==> src/rtl/rf_write_arbiter_pkg.sv <==
// rtl/rf_write_arbiter_pkg.sv - shared widths, write-mode and state encodings for rf_write_arbiter
package rf_write_arbiter_pkg;

    localparam int WIDTH        = 32;
    localparam int REG_ADDR_LEN = 5;

    localparam logic [1:0] WMODE_WORD = 2'd0;
    localparam logic [1:0] WMODE_HALF = 2'd1;
    localparam logic [1:0] WMODE_BYTE = 2'd2;

    typedef enum logic [1:0] {
        ST_RUN    = 2'd0,
        ST_DRAIN  = 2'd1,
        ST_HALTED = 2'd2
    } arb_state_t;

endpackage

==> src/rtl/rf_write_arbiter_starve_counter.sv <==
// rtl/rf_write_arbiter_starve_counter.sv - saturating wait counter for the secondary writer
//
// Ports:
//   clk, rst_n  clock, asynchronous active-low reset
//   clr         clear to zero (wins over inc)
//   inc         count one wait cycle, saturating at LIMIT
//   at_limit    counter equals LIMIT
module starve_counter #(
    parameter int LIMIT = 4
) (
    input  logic clk,
    input  logic rst_n,
    input  logic clr,
    input  logic inc,
    output logic at_limit
);

    localparam int CW = $clog2(LIMIT + 1);
    localparam logic [CW-1:0] LIMIT_V = CW'(LIMIT);

    logic [CW-1:0] cnt_q;

    always_ff @(posedge clk or negedge rst_n) begin
        if (!rst_n) begin
            cnt_q <= '0;
        end else if (clr) begin
            cnt_q <= '0;
        end else if (inc && (cnt_q != LIMIT_V)) begin
            cnt_q <= cnt_q + 1'b1;
        end
    end

    assign at_limit = (cnt_q == LIMIT_V);

endmodule

==> src/rtl/rf_write_arbiter.sv <==
// rtl/rf_write_arbiter.sv - register-file write port arbiter with halt drain sequencing
//
// Writeback always wins the single write port; a secondary valid/ready writer
// (mul/div, late load) uses the port when writeback is idle. On wb_halt the
// block drains pending secondary writes, then raises a sticky halt_out.
//
// Optional build macro: RF_ARB_STARVE_GUARD_EN enables a starvation guard that
// raises stall_req after STARVE_LIMIT cycles of a blocked secondary request.
//
// Ports:
//   clk, rst_n                       clock, asynchronous active-low reset
//   wb_wr_en/addr/data/w_mode        writeback write request (primary)
//   wb_halt                          HALT retired pulse
//   sec_valid/ready/addr/data/w_mode secondary write handshake
//   stall_req                        asks pipeline for a writeback bubble
//   rf_wr_en/addr/data/w_mode        registered register-file write port
//   halt_out                         processor halted, sticky until reset
module rf_write_arbiter #(
    parameter int WIDTH        = 32,
    parameter int REG_ADDR_LEN = 5,
    parameter int STARVE_LIMIT = 4
) (
    input  logic                    clk,
    input  logic                    rst_n,
    input  logic                    wb_wr_en,
    input  logic [REG_ADDR_LEN-1:0] wb_addr,
    input  logic [WIDTH-1:0]        wb_data,
    input  logic [1:0]              wb_w_mode,
    input  logic                    wb_halt,
    input  logic                    sec_valid,
    output logic                    sec_ready,
    input  logic [REG_ADDR_LEN-1:0] sec_addr,
    input  logic [WIDTH-1:0]        sec_data,
    input  logic [1:0]              sec_w_mode,
    output logic                    stall_req,
    output logic                    rf_wr_en,
    output logic [REG_ADDR_LEN-1:0] rf_addr,
    output logic [WIDTH-1:0]        rf_data,
    output logic [1:0]              rf_w_mode,
    output logic                    halt_out
);

    import rf_write_arbiter_pkg::*;

    arb_state_t state_q, state_d;
    logic       wb_grant;
    logic       sec_grant;

    // Writeback only counts as a request in RUN; in DRAIN/HALTED it is ignored.
    assign wb_grant  = (state_q == ST_RUN) && wb_wr_en;
    assign sec_ready = (state_q != ST_HALTED) && !(wb_wr_en && (state_q == ST_RUN));
    assign sec_grant = !wb_grant && sec_valid && sec_ready;

    always_comb begin
        state_d = state_q;
        case (state_q)
            ST_RUN:    if (wb_halt)    state_d = ST_DRAIN;
            ST_DRAIN:  if (!sec_valid) state_d = ST_HALTED;
            ST_HALTED: state_d = ST_HALTED;
            default:   state_d = ST_RUN;
        endcase
    end

    always_ff @(posedge clk or negedge rst_n) begin
        if (!rst_n) begin
            state_q <= ST_RUN;
        end else begin
            state_q <= state_d;
        end
    end

    // Address/data/mode hold their last granted value; only rf_wr_en pulses.
    // Writes to register 0 still consume the grant but never enable the port.
    always_ff @(posedge clk or negedge rst_n) begin
        if (!rst_n) begin
            rf_wr_en  <= 1'b0;
            rf_addr   <= '0;
            rf_data   <= '0;
            rf_w_mode <= WMODE_WORD;
        end else if (wb_grant) begin
            rf_wr_en  <= (wb_addr != '0);
            rf_addr   <= wb_addr;
            rf_data   <= wb_data;
            rf_w_mode <= wb_w_mode;
        end else if (sec_grant) begin
            rf_wr_en  <= (sec_addr != '0);
            rf_addr   <= sec_addr;
            rf_data   <= sec_data;
            rf_w_mode <= sec_w_mode;
        end else begin
            rf_wr_en  <= 1'b0;
        end
    end

    assign halt_out = (state_q == ST_HALTED);

`ifdef RF_ARB_STARVE_GUARD_EN
    // Counts cycles the secondary is blocked by writeback in RUN. If the
    // pipeline ignores stall_req, writeback still wins and the count stays
    // saturated because neither clear condition holds.
    starve_counter #(
        .LIMIT (STARVE_LIMIT)
    ) u_starve_counter (
        .clk      (clk),
        .rst_n    (rst_n),
        .clr      (sec_grant || !sec_valid),
        .inc      (sec_valid && !sec_ready && (state_q == ST_RUN)),
        .at_limit (stall_req)
    );
`else
    assign stall_req = 1'b0;
`endif

endmodule

==> config.mk <==
export PLATFORM = ihp-sg13g2
export DESIGN_NAME = rf_write_arbiter
export DESIGN_NICKNAME = d
export VERILOG_FILES = /design/src/rtl/rf_write_arbiter_pkg.sv /design/src/rtl/rf_write_arbiter_starve_counter.sv /design/src/rtl/rf_write_arbiter.sv
export SDC_FILE = /design/constraint.sdc
export NUM_CORES = 1
export LEC_CHECK = 0
export BUFFER_PORTS_ARGS = -buffer_cell sg13g2_buf_4
export CORE_MARGIN = 20
export CORE_UTILIZATION = 40
export DETAILED_ROUTE_END_ITERATION = 8
export GPL_TIMING_DRIVEN = 0
export PLACE_DENSITY = 0.68
export SLEW_MARGIN = 5
export SYNTH_ARGS = -nofsm -noshare
export SYNTH_HDL_FRONTEND = slang
export SYNTH_SLANG_ARGS = --single-unit
==> constraint.sdc <==
create_clock -name clk -period 2.3 [get_ports clk]
set_clock_uncertainty 0.15 [all_clocks]
set_input_delay 0.115 -clock clk [delete_from_list [all_inputs] [get_ports clk]]
set_output_delay 0.115 -clock clk [all_outputs]
set_load 0.02 [all_outputs]
==> results.ini, run 1 <==
[outcome]
outcome = completed

[route]
vias = 2856
dr_wl_metal3_um = 6300
wirelength_metal2_um = 7790
wl_per_cell_um = 26.8
drt-vias-per-instance = 5.34
dr.pass1.iters = 4
drtAntennaViolNets = 0
wl_metal4_um = 226
drc = 0
finalWirelength_um = 14300
drtIter0Drc = 201

[power]
ir_worst_vdd_mv = 7.67
p_int_mw = 2.39
pwr_density_cell_mw_per_mm2 = 448
p_clk_share_pct = 9.6
p_leak_nw = 314
total_power_mw = 3.47
combPwrFrac_pct = 45.0
switching_share_pct = 30.9
p_switching_mw = 1.07
p_seq_share_pct = 45.4

[timing]
setup_violations = 0
worstMarginPinSlew_ns = 0.265
fin_setup_tns_ns = 0
max_clock_freq_ghz = 0.641
period_needed_ns = 1.56
slew-limit-headroom_pct = 89.4
finalCritPeriodShare_pct = 67.8
final_max_slew_viol_count = 0
hold_viol_final = 0
rsz0062_at_grt = no
drv_fanout = 0

[synthesis]
ys_seq_area_share_pct = 42.0
synth_top_cell_area_share_pct = 42.0
synthTopCellsByArea = dfrbpq_1 42%, mux2_1 14%, a221oi_1 12%
synth_top_area_cell = dfrbpq_1
synth.most_common_cell = nor2_1
yosys_warnings = 1
synth_flop_cell = dfrbpq_1
synth_nets = 408
ys_ff_latch = 42
synth.avg_cell_area_um2 = 15.1
synth_area_mm2 = 0.00490
yosysUniqueCellTypes = 18
syn-instance-count = 325
synth_common_cells = 78 x nor2_1, 44 x inv_1, 42 x dfrbpq_1, 40 x a221oi_1, 40 x nor2b_1

[floorplan]
chipWidth_um = 151
fp.dieArea_mm2 = 0.0227
core_mm2 = 0.0117
tap_cells = 0
die_h_um = 151
rows = 28
start_util_pct = 42.0
pin_count = 126

[cts]
cts_resized = 0
clkSinkCount = 42
postCtsSetupBuffers = 0
cts_htree_levels = 3
cts_buffers = 9
clockBufferDepth = 2
cts-hold-fix-buffers = 41
cts_tree = done
clk_latency_ns = 0.23
cts.clk_slew.worst_paths_ns = 0.05
root_buffer = buf_4

[worst_setup_path]
worstPathArrival_ns = 1.50
cp-end-kind = flop
critPathKind = in2reg
start_kind = primary input
required_ns = 2.24
path_max_fanout = 8

[grt]
grt_pass1_vias = 3091
antenna_found_initial = 0
overflow = 0
grt_pass1_wl_um = 21500
grt_max_degree = 9
grt_use_total_pct = 8.67

[worst_hold_path]
hp-class = in2reg

[cells_and_area]
drive_gt1_share_pct = 26.2
diodes = 0
area_growth_pct = 58.0
final_nets = 614

[run]
max_cap_violations = 0

[place]
io_buffers = 123
dp_hpwl_um = 11200
gp_congestion = 0.560

worst paths after layout:
kind,start,to,slack [ns],depth (start not counted)
setup / recovery,sec_valid,rf_data[5]$_DFFE_PN0P_,0.74,10
hold / removal,wb_data[12],rf_data[12]$_DFFE_PN0P_,0.02,4
setup reg to reg,state_q[0]$_DFFE_PN0P_,rf_data[5]$_DFFE_PN0P_,0.76,9
hold reg to reg,state_q[1]$_DFFE_PN0P_,state_q[0]$_DFFE_PN0P_,0.12,1
max in group asynchronous,rst_n,rf_data[25]$_DFFE_PN0P_,1.52,3
min in group asynchronous,rst_n,rf_data[21]$_DFFE_PN0P_,0.11,2
critical path, cell delays in order:
cell	delay, ns
dlygate4sd3_1	0.36
buf_4	0.10
inv_1	0.05
a21o_1	0.11
buf_4	0.08
buf_8	0.07
buf_1	0.16
buf_8	0.12
buf_1	0.15
a221oi_1	0.18
per-layer routing:
metal   part of all wire, %  up-vias  global-route usage [%]
Metal1                    -     1535                       -
Metal2                   54     1276                    22.6
Metal3                   44       45                    13.2
Metal4                  1.6        0                       0
Metal5                    0        -                       0
cell families after synthesis:
group	synth area share, %
buffers and inverters	10.1
multiplexers	14.4
other	0.148
AO/OA/AOI/OAI	12.7
AND/OR/NAND/NOR	20.6
flip-flops	42.0
placed cells by master, fill, tap and decap left out:
master / n
tielo: 1
a221oi_1: 40
dlygate4sd3_1: 41
a21o_1: 2
nand2_1: 3
nor2b_1: 40
buf_1: 51
mux2_1: 39
nor4_1: 2
nand2b_1: 2
a21oi_1: 2
nand3_1: 1
or2_1: 1
buf_4: 134
buf_8: 2
buf_2: 4
dfrbpq_1: 42
inv_1: 50
nor2_1: 78
through the flow:
step	instance area, um2	hold slack, ns	util [%]	setup WS, ns	cells
floorplan	4900	0.0620	-	1.18	325
global placement	6690	0.109	57.2	1.13	448
detailed placement	6910	0.111	59.2	0.765	479
CTS	7750	0.00676	66.3	0.742	535
global route	7750	0.00738	66.3	0.666	535
finish	7750	0.0170	66.3	0.740	535
layout make-up:
cell class | instances | area (um2)
inverter | 44 | 240
buffer | 28 | 258
multi-input combinational | 210 | 2340
clock buffer | 9 | 131
clock inverter | 6 | 32.7
timing repair buffer | 195 | 2680
sequential | 42 | 2060
tie | 1 | 7.26
fill | 590 | 3940
state kept, by name, summed over array words and instances, names as in the netlist:
signal     cells
state_q        2
rf_data       32
rf_w_mode      2
rf_addr        5
rf_wr_en       1
power by group through the flow:
stage / clock, mW / sequential [mW] / combinational, mW
3_3_place_gp: 0 / 1.58 / 1.46
3_5_place_dp: 0 / 1.58 / 1.53
6_report: 0.334 / 1.57 / 1.56
4_1_cts: 0.343 / 1.57 / 1.58
5_1_grt: 0.367 / 1.60 / 1.69
2_1_floorplan: 0 / 1.75 / 0.590
(Power assumes the default switching activity.)
==> run 2, diff against run 1 <==
--- a/config.mk
+++ b/config.mk
@@ -5,12 +5,13 @@
 export SDC_FILE = /design/constraint.sdc
 export NUM_CORES = 1
 export LEC_CHECK = 0
+export ABC_AREA = 1
 export BUFFER_PORTS_ARGS = -buffer_cell sg13g2_buf_4
 export CORE_MARGIN = 20
 export CORE_UTILIZATION = 40
 export DETAILED_ROUTE_END_ITERATION = 8
 export GPL_TIMING_DRIVEN = 0
-export PLACE_DENSITY = 0.68
+export PLACE_DENSITY = 0.73
 export SLEW_MARGIN = 5
 export SYNTH_ARGS = -nofsm -noshare
 export SYNTH_HDL_FRONTEND = slang
==> constraint.sdc (replaced) <==
create_clock -name clk -period 1.4 [get_ports clk]
set_clock_uncertainty 0.15 [all_clocks]
set_input_delay 0.07 -clock clk [delete_from_list [all_inputs] [get_ports clk]]
set_output_delay 0.07 -clock clk [all_outputs]
set_load 0.02 [all_outputs]
==> results.ini, run 2 <==
[outcome]
outcome = completed

[place]
gp_congestion = 0.559
io_buffers = 123
place_worst_setup_slack_ns = -0.210
dp_hpwl_um = 9730
place_area_mm2 = 0.00618
numPlacedInstances = 475

[synthesis]
synthTopCellsByArea = dfrbpq_1 49%, nand2_1 35%, nand3_1 8.6%
synth_flop_cell = dfrbpq_1
synth.avg_cell_area_um2 = 12.9
synth_area_mm2 = 0.00420
yosys_warnings = 1
synth_top_cell_area_share_pct = 49.0
yosysUniqueCellTypes = 13
syn-instance-count = 325
synth.most_common_cell = nand2_1
synth_top_area_cell = dfrbpq_1
ys_ff_latch = 42
ys_seq_area_share_pct = 49.0
synth_nets = 408
synth_common_cells = 202 x nand2_1, 42 x dfrbpq_1, 40 x nand3_1, 20 x buf_1, 5 x inv_1

[timing]
hold_viol_final = 0
finalCritPeriodShare_pct = 93.1
slew-limit-headroom_pct = 89.8
worstMarginPinSlew_ns = 0.255
final_max_slew_viol_count = 0
period_needed_ns = 1.30
rsz0062_at_grt = no
setup_violations = 0
layout_setup_ws_ns = 0.0962
fin_setup_tns_ns = 0
max_clock_freq_ghz = 0.767
drv_fanout = 0

[cells_and_area]
mostFrequentLayoutCells = 201 x nand2_1, 135 x buf_4, 81 x dlygate4sd3_1
top_regs = rf_data: 32 flops, rf_addr: 5 flops
instances_no_fill = 573
final_cell_area_mm2 = 0.00773
nFillCells = 440
final_nets = 652
drive_gt1_share_pct = 25.7
regMostFlops = rf_data
final_util_pct = 76.9
layout_commonest_cell = nand2_1
largest_reg_flops = 32
diodes = 0
area_growth_pct = 83.9

[route]
vias = 2941
drtIter0Drc = 189
drc = 0
wl_per_cell_um = 24.8
drt-vias-per-instance = 5.13
dr.pass1.iters = 4
finalWirelength_um = 14200
drtAntennaViolNets = 0

[worst_setup_path]
critPathKind = in2reg
start_kind = primary input
path_max_fanout = 8
cp-end-kind = flop
worstPathArrival_ns = 1.27
required_ns = 1.37

[grt]
antenna_found_initial = 0
overflow = 0
grt_pass1_vias = 3138
grt_use_total_pct = 9.68
grt_max_degree = 9
grt_pass1_wl_um = 21200

[power]
switching_share_pct = 32.3
p_int_mw = 3.92
p_switching_mw = 1.87
p_seq_share_pct = 45.5
p_clk_share_pct = 9.2
combPwrFrac_pct = 45.3
p_leak_nw = 224
pwr_density_cell_mw_per_mm2 = 749
ir_worst_vdd_mv = 12.8

[cts]
cts.clk_slew.worst_paths_ns = 0.05
clkSinkCount = 42
cts_htree_levels = 3
root_buffer = buf_4
cts_buffers = 9
clockBufferDepth = 2
clk_latency_ns = 0.23
cts_tree = done

[run]
max_cap_violations = 0

[floorplan]
tap_cells = 0
start_util_pct = 41.8
fp.dieArea_mm2 = 0.0203
core_mm2 = 0.0100
pin_count = 126
chipWidth_um = 142
die_h_um = 142
rows = 26

[worst_hold_path]
hp-class = in2async

## run 2: cell types whose count changed after synthesis, sizes merged, moves of 6 or more
cell,before,now
a221oi,40,0
buf,28,22
nor2b,40,0
nand3,1,40
nor2,78,5
nand2,3,202
inv,44,5
mux2,39,0
## run 2: path summary, 6_finish.rpt
kind,startpoint,cells past startpoint,endpoint,slack (ns)
worst max-delay path,sec_valid,10,rf_data[12]$_DFFE_PN0P_,0.1
worst min-delay path,rst_n,2,rf_data[22]$_DFFE_PN0P_,0.03
worst max register to register,state_q[0]$_DFFE_PN0P_,10,rf_data[11]$_DFFE_PN0P_,0.11
worst min register to register,rf_data[2]$_DFFE_PN0P_,2,rf_data[2]$_DFFE_PN0P_,0.15
max in group asynchronous,rst_n,3,rf_data[1]$_DFFE_PN0P_,0.67
min in group clk,wb_wr_en,5,rf_wr_en$_DFF_PN0_,0.04
## run 2: timing repair
action,in CTS,in global routing
pin swaps,1,2
hold buffers,81,0
setup endpoints to repair,10,10
endpoints found under the hold margin,42,0
gates resized for setup,6,9
setup buffers,1,2
## run 2: final cells by class
| class | instances | area [um2] | share of cell area [%] |
|---|---|---|---|
| sequential | 42 | 2060 | 26.7 |
| timing repair buffer | 234 | 3350 | 43.4 |
| tie | 1 | 7.26 | 0.0939 |
| multi-input combinational | 255 | 1950 | 25.3 |
| clock buffer | 9 | 131 | 1.69 |
| buffer | 21 | 158 | 2.04 |
| inverter | 5 | 27.2 | 0.352 |
| clock inverter | 6 | 32.7 | 0.423 |
## run 2: metrics by stage
stage                     power [mW]  hold slack, ns
after floorplan                 3.78          0.0170
after global placement          4.90           0.102
after detailed placement        5.06           0.104
after CTS                       5.77         0.00425
after global routing            6.13          0.0254
final                           5.79          0.0286
## run 2: cell families after synthesis
group	share of synthesized area (%)
compound gates	1.17
other cells	0.173
buf+inv	4.54
simple gates	45.1
flops	49.0
## run 2: power by group through the flow
stage          Combinational, mW  Clock, mW  Sequential (mW)
5_1_grt                     2.88      0.581             2.67
3_5_place_dp                2.41          0             2.65
4_1_cts                     2.60      0.543             2.63
2_1_floorplan              0.869          0             2.91
6_report                    2.62      0.531             2.63
3_3_place_gp                2.27          0             2.63
## run 2: critical path, stage by stage
cell and delay, ns:
dlygate4sd3_1 0.36, buf_4 0.10, inv_1 0.05, o21ai_1 0.15, buf_2 0.12, buf_4 0.11, buf_2 0.09, buf_4 0.11
nand2_1 0.06, nand2_1 0.03
## run 2: per-layer routing
layer / track usage (%) / wire length, um / part of all wire (%) / vias up
Metal5: 0 / 22 / 0.15 / -
Metal4: 0.396 / 719 / 5.1 / 2
Metal3: 14.1 / 5930 / 42 / 78
Metal2: 25.7 / 7540 / 53 / 1326
Metal1: - / - / - / 1535
==> run 3, diff against run 2 <==
--- a/config.mk
+++ b/config.mk
@@ -11,7 +11,7 @@
 export CORE_UTILIZATION = 40
 export DETAILED_ROUTE_END_ITERATION = 8
 export GPL_TIMING_DRIVEN = 0
-export PLACE_DENSITY = 0.73
+export PLACE_DENSITY = 0.7
 export SLEW_MARGIN = 5
 export SYNTH_ARGS = -nofsm -noshare
 export SYNTH_HDL_FRONTEND = slang
==> constraint.sdc (replaced) <==
create_clock -name clk -period 1.5 [get_ports clk]
set_clock_uncertainty 0.15 [all_clocks]
set_input_delay 0.075 -clock clk [delete_from_list [all_inputs] [get_ports clk]]
set_output_delay 0.075 -clock clk [all_outputs]
set_load 0.02 [all_outputs]
==> results.ini, run 3 (synthesis gave the netlist of run 2 again) <==
[outcome]
outcome = completed

[cts]
cts_tree = done
clockBufferDepth = 2
cts_htree_levels = 3
cts.clk_slew.worst_paths_ns = 0.05
clk_latency_ns = 0.23
root_buffer = buf_4
cts_buffers = 9
clkSinkCount = 42

[cells_and_area]
area_growth_pct = 83.4
layout_commonest_cell = nand2_1
diodes = 0
mostFrequentLayoutCells = 201 x nand2_1, 132 x buf_4, 81 x dlygate4sd3_1
nFillCells = 446
final_nets = 652
largest_reg_flops = 32
multi_input_area_mm2 = 0.00195
regMostFlops = rf_data
top_regs = rf_data: 32 flops, rf_addr: 5 flops
drive_gt1_share_pct = 25.1
seq_area_mm2 = 0.00206

[route]
drtIter0Drc = 162
finalWirelength_um = 13800
drtAntennaViolNets = 0
wl_metal4_um = 459
drt-vias-per-instance = 5.07
drc = 0
wl_per_cell_um = 24.1
vias = 2903
wirelength_metal2_um = 7420
dr_wl_metal3_um = 5940
dr.pass1.iters = 4

[worst_setup_path]
reg2reg_slack_ns = 0.14
path_max_fanout = 8
cp-end-kind = flop
critPathKind = in2reg
required_ns = 1.47
start_kind = primary input
worstRegToRegCells = 8
worstPathArrival_ns = 1.36
r2r_start = state_q[1]$_DFFE_PN0P_
r2r_end = rf_data[15]$_DFFE_PN0P_

[power]
pwr_density_cell_mw_per_mm2 = 705
total_power_mw = 5.43
ir_worst_vdd_mv = 10.4
p_leak_nw = 225

[floorplan]
die_h_um = 142
chipWidth_um = 142
rows = 26
tap_cells = 0
fp.dieArea_mm2 = 0.0203
pin_count = 126
start_util_pct = 41.8
core_mm2 = 0.0100

[timing]
layout_setup_ws_ns = 0.104
slew-limit-headroom_pct = 89.8
rsz0062_at_grt = no
period_needed_ns = 1.40
worstMarginPinSlew_ns = 0.256
hold_viol_final = 0
final_max_slew_viol_count = 0
max_clock_freq_ghz = 0.716
finalCritPeriodShare_pct = 93.1
drv_fanout = 0
setup_violations = 0

[run]
max_cap_violations = 0

[grt]
overflow = 0
grt_max_degree = 9
grt_pass1_vias = 3029
grt_pass1_wl_um = 20900
grt_use_total_pct = 9.41
antenna_found_initial = 0

[place]
dp_hpwl_um = 9880
place_worst_setup_slack_ns = -0.0741
gp_congestion = 0.556
io_buffers = 123

[worst_hold_path]
hp-class = in2async

## run 3: cell count changes in the layout (fill, tap and decap cells not counted)
cell and change:
buf_4 -3, buf_1 +2, buf_2 +1, dfrbpq_1 +1
dfrbpq_2 -1
## run 3: how the worst max path moves through the flow
stage	to	cells after the start	startpoint
2_1_floorplan	rf_data[10]$_DFFE_PN0P_	7	state_q[1]$_DFFE_PN0P_
3_3_place_gp	rf_data[11]$_DFFE_PN0P_	7	state_q[0]$_DFFE_PN0P_
3_5_place_dp	rf_data[11]$_DFFE_PN0P_	9	state_q[0]$_DFFE_PN0P_
4_1_cts	rf_data[11]$_DFFE_PN0P_	10	state_q[0]$_DFFE_PN0P_
5_1_grt	rf_data[7]$_DFFE_PN0P_	9	state_q[1]$_DFFE_PN0P_
6_report	rf_data[4]$_DFFE_PN0P_	10	sec_valid
## run 3: per-layer routing
layer	vias up	GRT usage, %	share of wire, %
Metal1	1534	-	-
Metal2	1311	24.6	54
Metal3	58	14.1	43
Metal4	0	0.140	3.3
Metal5	-	0	0
## run 3: area by class of cell
type	instances	share of cell area, %
flip-flops and latches	42	26.7
clock buffers	9	1.70
plain buffers	22	2.12
repair buffers	233	43.2
clock inverters	6	0.424
tie cells	1	0.0942
multi-input cells	255	25.4
inverters	5	0.353
## run 3: timing repair
item / 4_1_cts / 5_1_grt
hold buffers: 81 / 0
setup buffers: 0 / 2
pin swaps: 0 / 1
setup endpoints to repair: 9 / 11
gates resized for setup: 4 / 5
endpoints found under the hold margin: 42 / 0
## run 3: stage by stage
stage	TNS [ns]	area, um2	std cells	util (%)	hold slack, ns
floorplan	0	4200	325	-	0.0220
global placement	0	5990	448	59.6	0.109
detailed placement	-0.552	6180	475	61.5	0.114
CTS	0	7670	571	76.4	0.0173
global route	0	7700	573	76.7	0.0201
finish	0	7700	573	76.7	0.0235
## run 3: critical path, stage by stage
cell,delay (ns)
dlygate4sd3_1,0.36
buf_4,0.10
inv_1,0.05
o21ai_1,0.14
buf_2,0.13
buf_2,0.13
buf_1,0.12
buf_2,0.14
nand2_1,0.08
nand2_1,0.03
## run 3: report_power, final
| group | internal, mW | switching, mW | total, mW |
|---|---|---|---|
| combinational | 1.17 | 1.31 | 2.48 |
| clock | 0.232 | 0.263 | 0.496 |
| sequential | 2.26 | 0.197 | 2.46 |
| total | 3.66 | 1.77 | 5.43 |
